--- config.mk ---
export PLATFORM = ihp-sg13g2
export DESIGN_NAME = seg_scan_controller
export DESIGN_NICKNAME = d
export VERILOG_FILES = /design/src/rtl/seg_scan_pkg.sv /design/src/rtl/seg_scan_controller_decoder.sv /design/src/rtl/seg_scan_controller.sv
export SDC_FILE = /design/constraint.sdc
export NUM_CORES = 1
export LEC_CHECK = 0
export BUFFER_PORTS_ARGS = -buffer_cell sg13g2_buf_2
export CAP_MARGIN = 20
export CORE_AREA = 35 35 136 159
export DETAILED_ROUTE_END_ITERATION = 12
export DIE_AREA = 0 0 171 194
export PLACE_DENSITY = 0.77
export SYNTH_ARGS = -nofsm -noshare
export SYNTH_HDL_FRONTEND = slang
export SYNTH_SLANG_ARGS = --single-unit
--- constraint.sdc ---
create_clock -name clk -period 5.4 [get_ports clk]
set_input_delay 0.54 -clock clk [delete_from_list [all_inputs] [get_ports clk]]
set_output_delay 0.54 -clock clk [all_outputs]
set_load 0.05 [all_outputs]
--- src/rtl/seg_scan_pkg.sv ---
// Package: seg_scan_pkg
// Shared types, constants and the hex-to-segment decode function for the
// 7-segment scan controller.
//   scan_state_t : scan FSM phase (BLANK gap or DRIVE slot)
//   SEG_OFF      : cathode pattern with every segment and the dp dark
//   hex_to_seg   : 4-bit nibble -> active-low {g,f,e,d,c,b,a}
package seg_scan_pkg;

    typedef enum logic {
        BLANK = 1'b0,
        DRIVE = 1'b1
    } scan_state_t;

    localparam logic [7:0] SEG_OFF = 8'hFF;

    function automatic logic [6:0] hex_to_seg(input logic [3:0] hex);
        logic [6:0] seg;
        case (hex)
            4'h0: seg = 7'b1000000;
            4'h1: seg = 7'b1111001;
            4'h2: seg = 7'b0100100;
            4'h3: seg = 7'b0110000;
            4'h4: seg = 7'b0011001;
            4'h5: seg = 7'b0010010;
            4'h6: seg = 7'b0000010;
            4'h7: seg = 7'b1111000;
            4'h8: seg = 7'b0000000;
            4'h9: seg = 7'b0010000;
            4'hA: seg = 7'b0001000;
            4'hB: seg = 7'b0000011;
            4'hC: seg = 7'b1000110;
            4'hD: seg = 7'b0100001;
            4'hE: seg = 7'b0000110;
            default: seg = 7'b0001110;
        endcase
        return seg;
    endfunction

endpackage

--- src/rtl/seg_scan_controller_decoder.sv ---
// Module: seg_hex_decoder
// Combinational hex nibble to active-low 7-segment pattern.
// Ports:
//   hex  in  4  nibble to display
//   seg  out 7  active-low {g,f,e,d,c,b,a}
module seg_hex_decoder
    import seg_scan_pkg::*;
(
    input  logic [3:0] hex,
    output logic [6:0] seg
);

    assign seg = hex_to_seg(hex);

endmodule

--- src/rtl/seg_scan_controller.sv ---
// Module: seg_scan_controller
// Time-multiplexed scan controller for a shared 7-segment bus. Each digit is
// driven for SLOT_CYCLES after a BLANK_CYCLES all-anodes-off gap. New images
// arrive through a valid/ready port into a shadow buffer and are committed to
// the displayed image only at the end of a full scan, so frames never tear.
// Optional feature macro: SEG_SCAN_PWM_EN (anode duty control via brightness).
// Ports:
//   clk         in   1            system clock
//   rst         in   1            asynchronous active-high reset
//   wr_valid    in   1            write request
//   wr_ready    out  1            shadow buffer free
//   wr_data     in   4*SEG_COUNT  hex nibble per digit (digit i = [4i+3:4i])
//   wr_dp       in   SEG_COUNT    decimal point per digit, 1 = lit
//   wr_mask     in   SEG_COUNT    digit enable, 0 = dark
//   brightness  in   4            duty level (SEG_SCAN_PWM_EN only)
//   seg         out  8            active-low cathodes {dp,g,f,e,d,c,b,a}
//   an          out  SEG_COUNT    active-low anodes
//   frame_done  out  1            one-cycle pulse on the last cycle of a scan
module seg_scan_controller
    import seg_scan_pkg::*;
#(
    parameter int SEG_COUNT    = 4,
    parameter int SLOT_CYCLES  = 100000,
    parameter int BLANK_CYCLES = 1000
) (
    input  logic                   clk,
    input  logic                   rst,
    input  logic                   wr_valid,
    output logic                   wr_ready,
    input  logic [4*SEG_COUNT-1:0] wr_data,
    input  logic [SEG_COUNT-1:0]   wr_dp,
    input  logic [SEG_COUNT-1:0]   wr_mask,
    input  logic [3:0]             brightness,
    output logic [7:0]             seg,
    output logic [SEG_COUNT-1:0]   an,
    output logic                   frame_done
);

    localparam int MAX_CYCLES = (SLOT_CYCLES > BLANK_CYCLES) ? SLOT_CYCLES : BLANK_CYCLES;
    localparam int CNT_W      = $clog2(MAX_CYCLES);
    localparam int IDX_W      = (SEG_COUNT > 1) ? $clog2(SEG_COUNT) : 1;

    localparam logic [CNT_W-1:0] BLANK_LAST = CNT_W'(BLANK_CYCLES - 1);
    localparam logic [CNT_W-1:0] SLOT_LAST  = CNT_W'(SLOT_CYCLES - 1);
    // One cycle before the commit cycle: lets frame_done come out of a
    // register yet still be high on the commit cycle itself.
    localparam logic [CNT_W-1:0] SLOT_PRE   = CNT_W'(SLOT_CYCLES - 2);
    localparam logic [IDX_W-1:0] IDX_LAST   = IDX_W'(SEG_COUNT - 1);

    scan_state_t            state_reg;
    logic [CNT_W-1:0]       cnt_reg;
    logic [IDX_W-1:0]       idx_reg;

    logic [4*SEG_COUNT-1:0] shadow_data_reg;
    logic [SEG_COUNT-1:0]   shadow_dp_reg;
    logic [SEG_COUNT-1:0]   shadow_mask_reg;
    logic                   pending_reg;

    logic [4*SEG_COUNT-1:0] active_data_reg;
    logic [SEG_COUNT-1:0]   active_dp_reg;
    logic [SEG_COUNT-1:0]   active_mask_reg;

    logic                   wr_ready_reg;
    logic [SEG_COUNT-1:0]   an_reg;
    logic [7:0]             seg_reg;
    logic                   frame_done_reg;

    logic [3:0]             active_digit [SEG_COUNT];
    logic [SEG_COUNT-1:0]   an_drive;
    logic [3:0]             cur_nibble;
    logic [6:0]             cur_seg7;
    logic                   pwm_on;
    logic                   commit_point;
    logic                   wr_accept;

`ifdef SEG_SCAN_PWM_EN
    // Duty gating uses the low 4 counter bits, so the pattern repeats every
    // 16 cycles inside the DRIVE slot.
    assign pwm_on = (cnt_reg[3:0] < brightness);
`else
    logic brightness_unused;
    assign brightness_unused = ^brightness;
    assign pwm_on = 1'b1;
`endif

    for (genvar gi = 0; gi < SEG_COUNT; gi++) begin : g_digit
        assign active_digit[gi] = active_data_reg[4*gi +: 4];
        // Masked digits keep their anode high even in their own slot.
        assign an_drive[gi] = ~((idx_reg == IDX_W'(gi)) && active_mask_reg[gi] && pwm_on);
    end

    assign cur_nibble = active_digit[idx_reg];

    seg_hex_decoder u_dec (
        .hex (cur_nibble),
        .seg (cur_seg7)
    );

    assign commit_point = (state_reg == DRIVE) && (idx_reg == IDX_LAST) && (cnt_reg == SLOT_LAST);
    assign wr_accept    = wr_valid && wr_ready_reg;

    always_ff @(posedge clk or posedge rst) begin
        if (rst) begin
            state_reg       <= BLANK;
            cnt_reg         <= '0;
            idx_reg         <= '0;
            shadow_data_reg <= '0;
            shadow_dp_reg   <= '0;
            shadow_mask_reg <= '0;
            pending_reg     <= 1'b0;
            active_data_reg <= '0;
            active_dp_reg   <= '0;
            active_mask_reg <= '0;
            wr_ready_reg    <= 1'b1;
            an_reg          <= '1;
            seg_reg         <= SEG_OFF;
            frame_done_reg  <= 1'b0;
        end else begin
            // Scan sequencing
            case (state_reg)
                BLANK: begin
                    if (cnt_reg == BLANK_LAST) begin
                        state_reg <= DRIVE;
                        cnt_reg   <= '0;
                    end else begin
                        cnt_reg <= cnt_reg + 1'b1;
                    end
                end
                default: begin
                    if (cnt_reg == SLOT_LAST) begin
                        state_reg <= BLANK;
                        cnt_reg   <= '0;
                        idx_reg   <= (idx_reg == IDX_LAST) ? '0 : idx_reg + 1'b1;
                    end else begin
                        cnt_reg <= cnt_reg + 1'b1;
                    end
                end
            endcase

            // Shadow/active buffering. While pending, wr_ready is low so no
            // write can land on the commit cycle that consumes the shadow; a
            // write accepted on a commit cycle with nothing pending simply
            // waits for the following frame boundary.
            if (commit_point && pending_reg) begin
                active_data_reg <= shadow_data_reg;
                active_dp_reg   <= shadow_dp_reg;
                active_mask_reg <= shadow_mask_reg;
                pending_reg     <= 1'b0;
                wr_ready_reg    <= 1'b1;
            end else if (wr_accept) begin
                shadow_data_reg <= wr_data;
                shadow_dp_reg   <= wr_dp;
                shadow_mask_reg <= wr_mask;
                pending_reg     <= 1'b1;
                wr_ready_reg    <= 1'b0;
            end

            frame_done_reg <= (state_reg == DRIVE) && (idx_reg == IDX_LAST) && (cnt_reg == SLOT_PRE);

            // Pins follow the current FSM state with one register of delay.
            if (state_reg == DRIVE) begin
                an_reg  <= an_drive;
                seg_reg <= active_mask_reg[idx_reg] ? {~active_dp_reg[idx_reg], cur_seg7} : SEG_OFF;
            end else begin
                an_reg  <= '1;
                seg_reg <= SEG_OFF;
            end
        end
    end

    assign wr_ready   = wr_ready_reg;
    assign an         = an_reg;
    assign seg        = seg_reg;
    assign frame_done = frame_done_reg;

endmodule

==> Word-level counts from Yosys, hierarchy flattened <==
Memory sizes are Yosys's and may differ from the RTL's.
Index checks and enable logic that the tools add are counted.
{ "classes": {"addsub": 2, "order_cmp": 2, "eq_ne": 6, "mux": 21, "n_bitwise": 7, "reduce_logical": 13} }
{ "ops": {"columns": ["cell", "count"], "rows": [
  ["17-bit 2-to-1 mux", 3],
  ["17-bit equality test, second input constant", 2],
  ["17-bit by 1-bit adder with 17-bit output, second input constant", 1],
  ["17-bit by 10-bit equality test with 1-bit output, second input constant", 1],
  ["8-bit 2-to-1 mux", 2],
  ["4-bit 2-to-1 mux", 3],
  ["1-bit logical AND", 9],
  ["1-bit 2-to-1 mux", 9],
  ["4-bit binary-select mux with 2-bit select", 1],
  ["1-bit NOT", 6],
  ["1-bit binary-select mux with 2-bit select", 2],
  ["2-bit equality test, second input constant", 2],
  ["2-bit AND reduction", 2],
  ["3-bit >= comparator, second input constant", 1],
  ["2-bit by 3-bit less-than comparator with 1-bit output, second input constant", 1],
  ["2-bit NOT with 3-bit output", 1],
  ["2-bit by 1-bit adder with 2-bit output, second input constant", 1],
  ["2-bit by 1-bit equality test with 1-bit output, second input constant", 1],
  ["2-bit zero test", 1],
  ["2-bit 2-to-1 mux", 1],
  ["2-bit nonzero test", 1]
]} }
{ "totals": {"regBits": 83, "mem_bits_ro": 112, "input_bits": 31, "out_inout_bits": 14, "word_cells": 66, "memories": 1} }
{ "memory_table": {"columns": ["name", "words", "width", "read_ports", "rd_ports_with_merged_regs", "write_ports", "line_no", "text"], "rows": [
  ["(name not given)", 16, 7, 1, 0, 0, "seg_scan_pkg.sv:18", "case (hex)"]
]} }

==> Longest topological paths before layout <==
Gate-level depths: netlist (run 1).
An unclocked memory read counts as a cell.
{ "depth": {"word_depth": 7, "depth_mapped": 8, "mapped_depth_nobuf": 5} }

==> By module <==
A second synthesis (run 1) with hierarchy kept.
{ "hier_totals": {"hier_cells": 304, "hier_area_um2": 6836.5} }
{ "modules_own_cells": {"columns": ["module", "n_inst", "cells_each", "area_each_um2"], "rows": [
  ["seg_scan_controller", 1, 268, 6419.3],
  ["seg_hex_decoder", 1, 36, 417.2]
]} }

==> Least setup slack after synthesis (run 1) <==
Ideal clock, no wire load.
{ "synth_path": {"path_kind": "register to register", "startpoint": "reg cnt_reg[11]", "endpoint": "reg active_dp_reg[0]", "setup_ns": 0.122, "t_arrival_ns": 1.260, "slack_ns": 4.018, "path_stages_with_launch": 7, "cell_sequence": "dfrbpq_1 -> nor4_2 -> nand4_1 -> nor4_2 -> buf_2 -> buf_2 -> mux2_1"} }
{ "synth_between": {"elab_chain_cells": 3} }
{ "synth_rtl": {"columns": ["item", "line_no", "text"], "rows": [
  ["start, declared", "seg_scan_controller.sv:51", "logic [CNT_W-1:0] cnt_reg;"],
  ["start signal, assigned", "seg_scan_controller.sv:126", "cnt_reg <= cnt_reg + 1'b1;"],
  ["start signal, assigned", "seg_scan_controller.sv:135", "cnt_reg <= cnt_reg + 1'b1;"],
  ["17-bit equality test", "seg_scan_controller.sv:99", "assign commit_point = (state_reg == DRIVE) && (idx_reg == IDX_LAST) && (cnt_reg == SLOT_LAST);"],
  ["1-bit logical AND", "seg_scan_controller.sv:99", null],
  ["1-bit logical AND", "seg_scan_controller.sv:144", "if (commit_point && pending_reg) begin"],
  ["end signal, assigned", "seg_scan_controller.sv:146", "active_dp_reg <= shadow_dp_reg;"],
  ["end, declared", "seg_scan_controller.sv:60", "logic [SEG_COUNT-1:0] active_dp_reg;"]
]} }
Every way passes these cells.
A chain may end at the register's enable or synchronous reset.

==> Final worst setup path (run 1) <==
{ "layout_path": {"startpoint": "reg cnt_reg[11]", "endpoint": "reg active_data_reg[7]"} }
{ "layout_between": {"elab_chain_cells": 3} }
{ "layout_rtl": {"columns": ["item", "line_no", "text"], "rows": [
  ["17-bit equality test", "seg_scan_controller.sv:99", null],
  ["1-bit logical AND", "seg_scan_controller.sv:99", null],
  ["1-bit logical AND", "seg_scan_controller.sv:144", null],
  ["end signal, assigned", "seg_scan_controller.sv:145", "active_data_reg <= shadow_data_reg;"],
  ["end, declared", "seg_scan_controller.sv:59", "logic [4*SEG_COUNT-1:0] active_data_reg;"]
]} }
Every way passes these cells.

==> summary.md, run 1 <==
| Metric | Value |
|---|---|
| Post-synthesis cell type count | 27 |
| Sequential share of the synthesized area | 62.5% |
| Root Buffer | buf_4 |
| Hold_ws | 0.296 ns |
| Die Height | 194 µm |
| Hold buffers post-CTS | 0 |
| Final Routed Wirelength | 9810 µm |
| Top post-synthesis cells by area | dfrbpq_1 (63%), mux2_1 (13%), mux4_1 (3.5%), inv_1 (2.3%), xnor2_1 (2.2%) |
| Share of cells above drive strength 1 | 16.1% |
| Max Transition Viols Final | 0 |
| Rel. slew slack | 78.3% |
| Wl on Metal2 | 5660 µm |
| Max frequency | 0.572 GHz |
| Reg2Reg Setup Slack | 3.65 ns |
| Vias in the first global route | 2314 |
| Crit-path slowest cell | nand4_1 |
| Worst VDD drop | 0.00267 V |
| CP Capture Type | register |
| Status | finished with violations |
| Worst slew pin tran | 0.544 ns |
| Overall Global Routing Usage | 4.23% |
| Latest clock arrival within the worst-skew pair | 0.34 ns |
| Ant. Diodes | 0 |
| Routed WL per cell | 26.7 µm |
| Fin nets | 387 |
| Post-route setup TNS | 0 ns |
| Cts repair resizes | 0 |
| Global placement routability congestion | 0.496 |
| Unrepaired setup endpoints after global routing | no |
| Startpoint Class | register |
| Largest area contributor in the netlist | dfrbpq_1 |
| Top cell type's share of synthesized area | 62.5% |
| HP Class | register to register |
| Max-cap violation count | 0 |
| Core ar. | 12200 µm² |
| Pwr/cell area | 165 nW/µm² |
| Area after DPL | 6950 µm² |
| Die area | 33200 µm² |
| Layout area overhead | 14.0% |
| Top-count cell post-synth | dfrbpq_1 |
| Fin Clk Skew | 0.00419 ns |
| Initial Util | 53.3% |
| Main flop type after synthesis | dfrbpq_1 |
| Crit path max fanout | 8 |
| Tapcell Cnt | 0 |
| TritonCTS buffer count | 17 |
| Final worst path period need | 1.75 ns |
| Mean post-synth cell area | 23.1 µm² |
| Worst Path Arrival | 1.97 ns |
| Bufs on Longest Clock Path | 2 |
| Fin crit share | 32.4% |
| Drc violations | 0 |
| Synth top cells by count | dfrbpq_1 (83), mux2_1 (46), inv_1 (27) |
| CP Cell Sequence | nor4_2 -> nand4_1 -> nor4_2 -> buf_1 -> buf_1 -> mux2_1 |
| Dpl hpwl | 7540 µm |
| Cell Rows | 32 |
| Max-fanout violation count | 1 |
| # fillers | 596 |
| Post-CTS Setup Inserts | 0 |
| Mapped Area | 6500 µm² |
| WP data required | 5.62 ns |
| PortBufs | 40 |
| Initial antenna violation count | 0 |
| DR vias | 2238 |
| Seq cells post-synth | 83 |
| Failing checks | fanout limit |
| Fin area | 7420 µm² |
| H-tree Lvls | 4 |
| Grt ovf | 0 |
| Vias per cell | 6.10 |
| Final Setup Violations | 0 |
| CTS clk-pin slew, worst paths | 0.03 ns |
| DR iter-0 viols | 101 |
| Post-synthesis instance total | 282 |
| Static Leak | 342 nW |
| CTS tree | done |
| Clock sinks | 83 |
| Largest net degree at the start of global routing | 17 |
| Yosys warnings | 1 |
| Metal3 wire length | 4050 µm |
| Pwr Total | 1.23 mW |
| Metal4 WL post-DR | 102 µm |
| First-pass GRT wire length | 15400 µm |
| Fin. Hold Viols | 0 |
| Die Width | 171 µm |
| Post-Syn Nets | 313 |
| IO Pins | 45 |
| Final std cells w/o fill | 367 |
| Critical path class | register to register |
| CP peak stage delay | 0.27 ns |
| Max FFs per register | 17 |
| Placed insts | 337 |
| DR pass1 iterations | 6 |
| Remaining antenna violation count | 0 |
cell usage in the layout, fill, tap and decap left out, types with 3 or more instances in the layout:
master / count
dfrbpq_1: 83
mux2_1: 46
inv_1: 40
buf_2: 40
buf_1: 24
nand2_1: 16
nor2_1: 16
buf_8: 16
nor3_1: 10
xnor2_1: 10
xor2_1: 9
nand4_1: 7
o21ai_1: 7
nand3_1: 6
mux4_1: 6
nor4_1: 5
or2_1: 4
nor2b_1: 4
a21oi_1: 3
and4_1: 3
cell families after synthesis:
kind of cell / count (synthesis) / synth area share [%]
compound gates: 14 / 2.23
xor+xnor: 19 / 4.24
buf+inv: 36 / 3.60
flops: 83 / 62.5
mux: 52 / 16.3
simple gates: 78 / 11.1
metal layers:
layer | vias to the layer above | GRT usage (%) | share of wire [%]
Metal1 | 1206 | - | -
Metal2 | 1005 | 11.1 | 58
Metal3 | 27 | 6.35 | 41
Metal4 | 0 | 0 | 1.0
Metal5 | - | 0 | 0
worst paths after layout:
path,startpoint,endpoint,cells after the start
max,cnt_reg[11],active_data_reg[7],6
min,shadow_mask_reg[0],active_mask_reg[0],2
max reg2reg,cnt_reg[11],active_data_reg[7],6
min reg2reg,shadow_mask_reg[0],active_mask_reg[0],2
max in group asynchronous,rst,active_data_reg[1],6
min in group asynchronous,rst,shadow_dp_reg[0],2
layout make-up:
class,instances,area (µm²),share of cell area [%]
Sequential cell,83,4070,54.8
Inverter,27,147,1.98
Clock inverter,13,70.8,0.954
Timing Repair Buffer,64,537,7.24
Clock buffer,17,392,5.28
Multi-Input combinational cell,163,2200,29.7
power breakdown:
group          switching, mW  internal [mW]
Combinational        0.00949        0.00603
Clock                  0.155          0.230
Sequential                 0          0.825
Total                  0.164           1.06
per-stage QoR:
stage | utilization (%) | worst slack [ns]
floorplan | - | 3.21
global placement | 57.0 | 3.65
detailed placement | 57.0 | 3.61
CTS | 60.8 | 3.66
global route | 60.8 | 3.54
finish | 60.8 | 3.65
worst max-delay path: cells and delay by family, from the launching register on:
| kind | cells | cell delay (ns) |
|---|---|---|
| AND/OR/NAND/NOR | 3 | 0.68 |
| buffers and inverters | 2 | 0.50 |
| flip-flops | 1 | 0.23 |
| multiplexers | 1 | 0.22 |
(Power assumes the default switching activity.)
==> run 2, diff against run 1 <==
clock period = 1.7 ns   (was 5.4 ns; I/O delays follow)
==> summary.md, run 2 (synthesis gave the netlist of run 1 again) <==
| Metric | Value |
|---|---|
| Final Setup Violations | 0 |
| Fin area | 7740 µm² |
| Drc violations | 0 |
| HP Class | primary input to register |
| Rel. slew slack | 84.5% |
| CTS clk-pin slew, worst paths | 0.03 ns |
| Die Width | 171 µm |
| Most frequent cells in the layout | dfrbpq_1 (83), mux2_1 (46), buf_2 (42) |
| Core ar. | 12200 µm² |
| Initial Util | 53.3% |
| Vias in the first global route | 2302 |
| Initial antenna violation count | 0 |
| CP peak stage delay | 0.23 ns |
| H-tree Lvls | 4 |
| Crit path max fanout | 8 |
| Root Buffer | buf_4 |
| Cts repair resizes | 0 |
| Global placement routability congestion | 0.498 |
| Max frequency | 0.655 GHz |
| Critical path class | register to register |
| Fin Clk Skew | 0.00844 ns |
| First-pass GRT wire length | 15400 µm |
| CP Capture Type | register |
| Final worst path period need | 1.53 ns |
| Routed WL per cell | 25.7 µm |
| Worst slew pin tran | 0.389 ns |
| Grt ovf | 0 |
| Remaining antenna violation count | 0 |
| Hold Startpoint | wr_data[6] |
| Dpl hpwl | 7720 µm |
| CTS tree | done |
| Fin. Hold Viols | 0 |
| Die Height | 194 µm |
| Pwr Total | 3.92 mW |
| WP data required | 1.92 ns |
| Cell Rows | 32 |
| Cells on Worst Hold Path | 2 |
| Worst VDD drop | 0.00508 V |
| Vias per cell | 5.69 |
| Reg2Reg Setup Slack | 0.17 ns |
| Failing checks | fanout limit |
| Ant. Diodes | 0 |
| Hold Path Sink | shadow_data_reg[6] |
| Status | finished with violations |
| Final Routed Wirelength | 10100 µm |
| CP Cell Sequence | nor4_2 -> nand4_1 -> nor4_2 -> buf_1 -> buf_1 -> mux2_1 |
| Largest net degree at the start of global routing | 17 |
| Max-cap violation count | 0 |
| RR Startpoint | cnt_reg[11] |
| Unrepaired setup endpoints after global routing | no |
| DR iter-0 viols | 96 |
| Clock sinks | 83 |
| Area after DPL | 7050 µm² |
| Overall Global Routing Usage | 4.25% |
| Fin nets | 411 |
| Latest clock arrival within the worst-skew pair | 0.34 ns |
| DR pass1 iterations | 4 |
| IO Pins | 45 |
| Share of cells above drive strength 1 | 16.4% |
| Static Leak | 330 nW |
| Post-route setup TNS | 0 ns |
| Reg-to-Reg End | active_data_reg[15] |
| TritonCTS buffer count | 17 |
| Max-fanout violation count | 1 |
| Layout area overhead | 19.0% |
| DR vias | 2226 |
| Fin crit share | 89.8% |
| Max Transition Viols Final | 0 |
| Startpoint Class | register |
| Die area | 33200 µm² |
| Bufs on Longest Clock Path | 2 |
| Pwr/cell area | 506 nW/µm² |
| PortBufs | 40 |
| Commonest non-fill, non-tap cell in the layout | dfrbpq_1 |
| Crit-path slowest cell | buf_1 |
| Tapcell Cnt | 0 |
| Worst Path Arrival | 1.74 ns |
| Max FFs per register | 17 |
| R2R depth | 6 |
## run 2: area by class of cell
| class | count | area (µm²) |
|---|---|---|
| Timing Repair Buffer | 88 | 856 |
| Clock buffer | 17 | 392 |
| Fill cell | 566 | 4450 |
| Sequential cell | 83 | 4070 |
| Inverter | 27 | 149 |
| Multi-Input combinational cell | 163 | 2200 |
| Clock inverter | 13 | 70.8 |
## run 2: critical path, delay by kind of cell (launching register included)
| kind | cells | cell delay, ns |
|---|---|---|
| AND/OR/NAND/NOR | 3 | 0.57 |
| flip-flops | 1 | 0.22 |
| multiplexers | 1 | 0.20 |
| buffers and inverters | 2 | 0.41 |
## run 2: timing repair
action | 4_1_cts | 5_1_grt
setup buffers | 0 | 0
hold buffers | 1 | 13
hold endpoints to repair | 1 | 13
## run 2: stage by stage
step           util [%]  cells  hold WS (ns)  worst slack, ns
2_1_floorplan         -    282         0.262            0.318
3_3_place_gp       57.8    347         0.281            0.197
3_5_place_dp       57.8    347         0.294            0.171
4_1_cts            61.7    378      0.000125            0.159
5_1_grt            63.5    391      0.000786          0.00757
6_report           63.5    391        0.0229            0.173
## run 2: worst max path at each step
stage	from	end	slack (ns)	cells past startpoint
floorplan	cnt_reg[11]	active_dp_reg[0]	0.32	6
global placement	cnt_reg[11]	active_data_reg[3]	0.20	6
detailed placement	cnt_reg[11]	active_data_reg[15]	0.17	6
CTS	cnt_reg[11]	active_data_reg[7]	0.16	6
global route	cnt_reg[11]	active_data_reg[15]	0.008	6
finish	cnt_reg[11]	active_data_reg[15]	0.17	6
## run 2: per-layer routing
layer | GRT usage (%) | up-vias | routed length, µm
Metal2 | 11.0 | 942 | 5870
Metal5 | 0 | - | 0
Metal4 | 0 | 0 | 171
Metal3 | 6.48 | 30 | 4020
Metal1 | - | 1254 | -
## run 2: report_power, final
group          switching (mW)  internal [mW]
logic                  0.0336         0.0381
clock network           0.490          0.732
registers                   0           2.62
total                   0.524           3.39
==> run 3, diff against run 2 <==
CORE_AREA = 35 35 145 148   (was 35 35 136 159)
DIE_AREA = 0 0 180 183   (was 0 0 171 194)
PLACE_DENSITY = 0.78   (was 0.77)
==> summary.md, run 3 (synthesis gave the netlist of run 1 again) <==
| Metric | Value |
|---|---|
| Status | finished with violations |
| Failing checks | fanout limit |
| Bufs on Longest Clock Path | 2 |
| Layout area overhead | 19.7% |
| Metal4 WL post-DR | 126 µm |
| Critical path class | register to register |
| Fin. Hold Viols | 0 |
| Worst Path Arrival | 1.77 ns |
| CP Cell Sequence | nor4_2 -> nand4_1 -> nor4_2 -> buf_1 -> buf_1 -> mux2_1 |
| Startpoint Class | register |
| Static Leak | 319 nW |
| Die Width | 180 µm |
| H-tree Lvls | 4 |
| RR Startpoint | cnt_reg[11] |
| Latest clock arrival within the worst-skew pair | 0.34 ns |
| Fin Clk Skew | 0.00340 ns |
| DR vias | 2265 |
| Max-fanout violation count | 1 |
| # fillers | 540 |
| Reg-to-Reg End | active_dp_reg[1] |
| Global placement routability congestion | 0.496 |
| CP peak stage delay | 0.23 ns |
| Root Buffer | buf_4 |
| Max Transition Viols Final | 0 |
| Initial antenna violation count | 0 |
| Routed WL per cell | 25.3 µm |
| Reg2Reg Setup Slack | 0.15 ns |
| IO Pins | 45 |
| DR pass1 iterations | 4 |
| Crit-path slowest cell | buf_1 |
| Rel. slew slack | 85.1% |
| Final worst path period need | 1.55 ns |
| CTS tree | done |
| Worst VDD drop | 0.00726 V |
| Pwr/cell area | 505 nW/µm² |
| Grt ovf | 0 |
| Unrepaired setup endpoints after global routing | no |
| Worst slew pin tran | 0.374 ns |
| Hold Startpoint | wr_data[15] |
| WP data required | 1.92 ns |
| Initial Util | 54.0% |
| Commonest non-fill, non-tap cell in the layout | dfrbpq_1 |
| CP Capture Type | register |
| Max frequency | 0.645 GHz |
| Fin crit share | 91.2% |
| CTS clk-pin slew, worst paths | 0.03 ns |
| Hold Path Sink | shadow_data_reg[15] |
| Core ar. | 12000 µm² |
| Final Routed Wirelength | 9990 µm |
| Ant. Diodes | 0 |
| Final Setup Violations | 0 |
| Vias in the first global route | 2306 |
| Overall Global Routing Usage | 4.14% |
| Drc violations | 0 |
| R2R depth | 6 |
| Crit path max fanout | 8 |
| WP buf/inv | 2 |
| Dpl hpwl | 7510 µm |
| Tapcell Cnt | 0 |
| Vias per cell | 5.75 |
| Die area | 32900 µm² |
| Most frequent cells in the layout | dfrbpq_1 (83), mux2_1 (46), buf_2 (45) |
| Pwr Total | 3.93 mW |
| Wl on Metal2 | 5470 µm |
| Metal3 wire length | 4390 µm |
| Die Height | 183 µm |
| Highest metal used | Metal4 |
| Max FFs per register | 17 |
| Fin nets | 414 |
| Largest net degree at the start of global routing | 17 |
| Remaining antenna violation count | 0 |
| TritonCTS buffer count | 17 |
| Share of cells above drive strength 1 | 16.8% |
| Cells on Worst Hold Path | 2 |
| Clock sinks | 83 |
| DR iter-0 viols | 103 |
| Max-cap violation count | 0 |
| Post-route setup TNS | 0 ns |
| Cell Rows | 29 |
| HP Class | primary input to register |
| Delay-heaviest family, CP | simple AND/OR/NAND/NOR gates |
| PortBufs | 40 |
| First-pass GRT wire length | 15300 µm |
[run 3: cell count changes in the layout (fill, tap and decap cells not counted)]
cell	delta
dlygate4sd3_1	+3
buf_1	-2
buf_2	+3
buf_4	-1
[run 3: stage by stage]
stage                     utilization (%)  hold slack, ns  cells  worst slack [ns]  cell area [µm²]
final                                64.6          0.0209    394             0.150             7790
after CTS                            62.4         0.00614    378             0.129             7520
after global routing                 64.6       0.0000706    394            0.0440             7790
after floorplan                         -           0.262    282             0.318             6510
after global placement               58.5           0.281    347             0.177             7040
after detailed placement             58.5           0.294    347             0.148             7040
[run 3: worst max-delay path by stage]
stage	to	depth (start not counted)	start	slack, ns
floorplan	active_dp_reg[0]	6	cnt_reg[11]	0.32
global placement	active_data_reg[1]	6	cnt_reg[11]	0.18
detailed placement	active_data_reg[15]	6	cnt_reg[11]	0.15
CTS	active_data_reg[15]	6	cnt_reg[11]	0.13
global route	active_data_reg[6]	6	cnt_reg[11]	0.04
finish	active_dp_reg[1]	6	cnt_reg[11]	0.15
[run 3: power breakdown]
part / total, mW / internal, mW / switching [mW]
registers: 2.62 / 2.62 / 0
clock network: 1.23 / 0.733 / 0.501
logic: 0.0755 / 0.0413 / 0.0341
total: 3.93 / 3.40 / 0.535
[run 3: timing repair]
action / in CTS / in global routing
gates resized for setup: 0 / 1
setup endpoints to repair: 0 / 1
hold buffers: 1 / 16
endpoints found under the hold margin: 1 / 16
setup buffers: 0 / 0
[run 3: per-layer routing]
metal | vias up | track usage (%)
Metal5 | - | 0
Metal4 | 0 | 0.0133
Metal3 | 37 | 6.66
Metal2 | 968 | 10.3
Metal1 | 1260 | -
[run 3: area by class of cell]
class	instances	area (µm²)	area share (%)
sequential	83	4070	52.2
multi-input combinational	163	2200	28.3
timing repair buffer	91	904	11.6
inverter	27	149	1.91
clock inverter	13	70.8	0.909
clock buffer	17	392	5.03
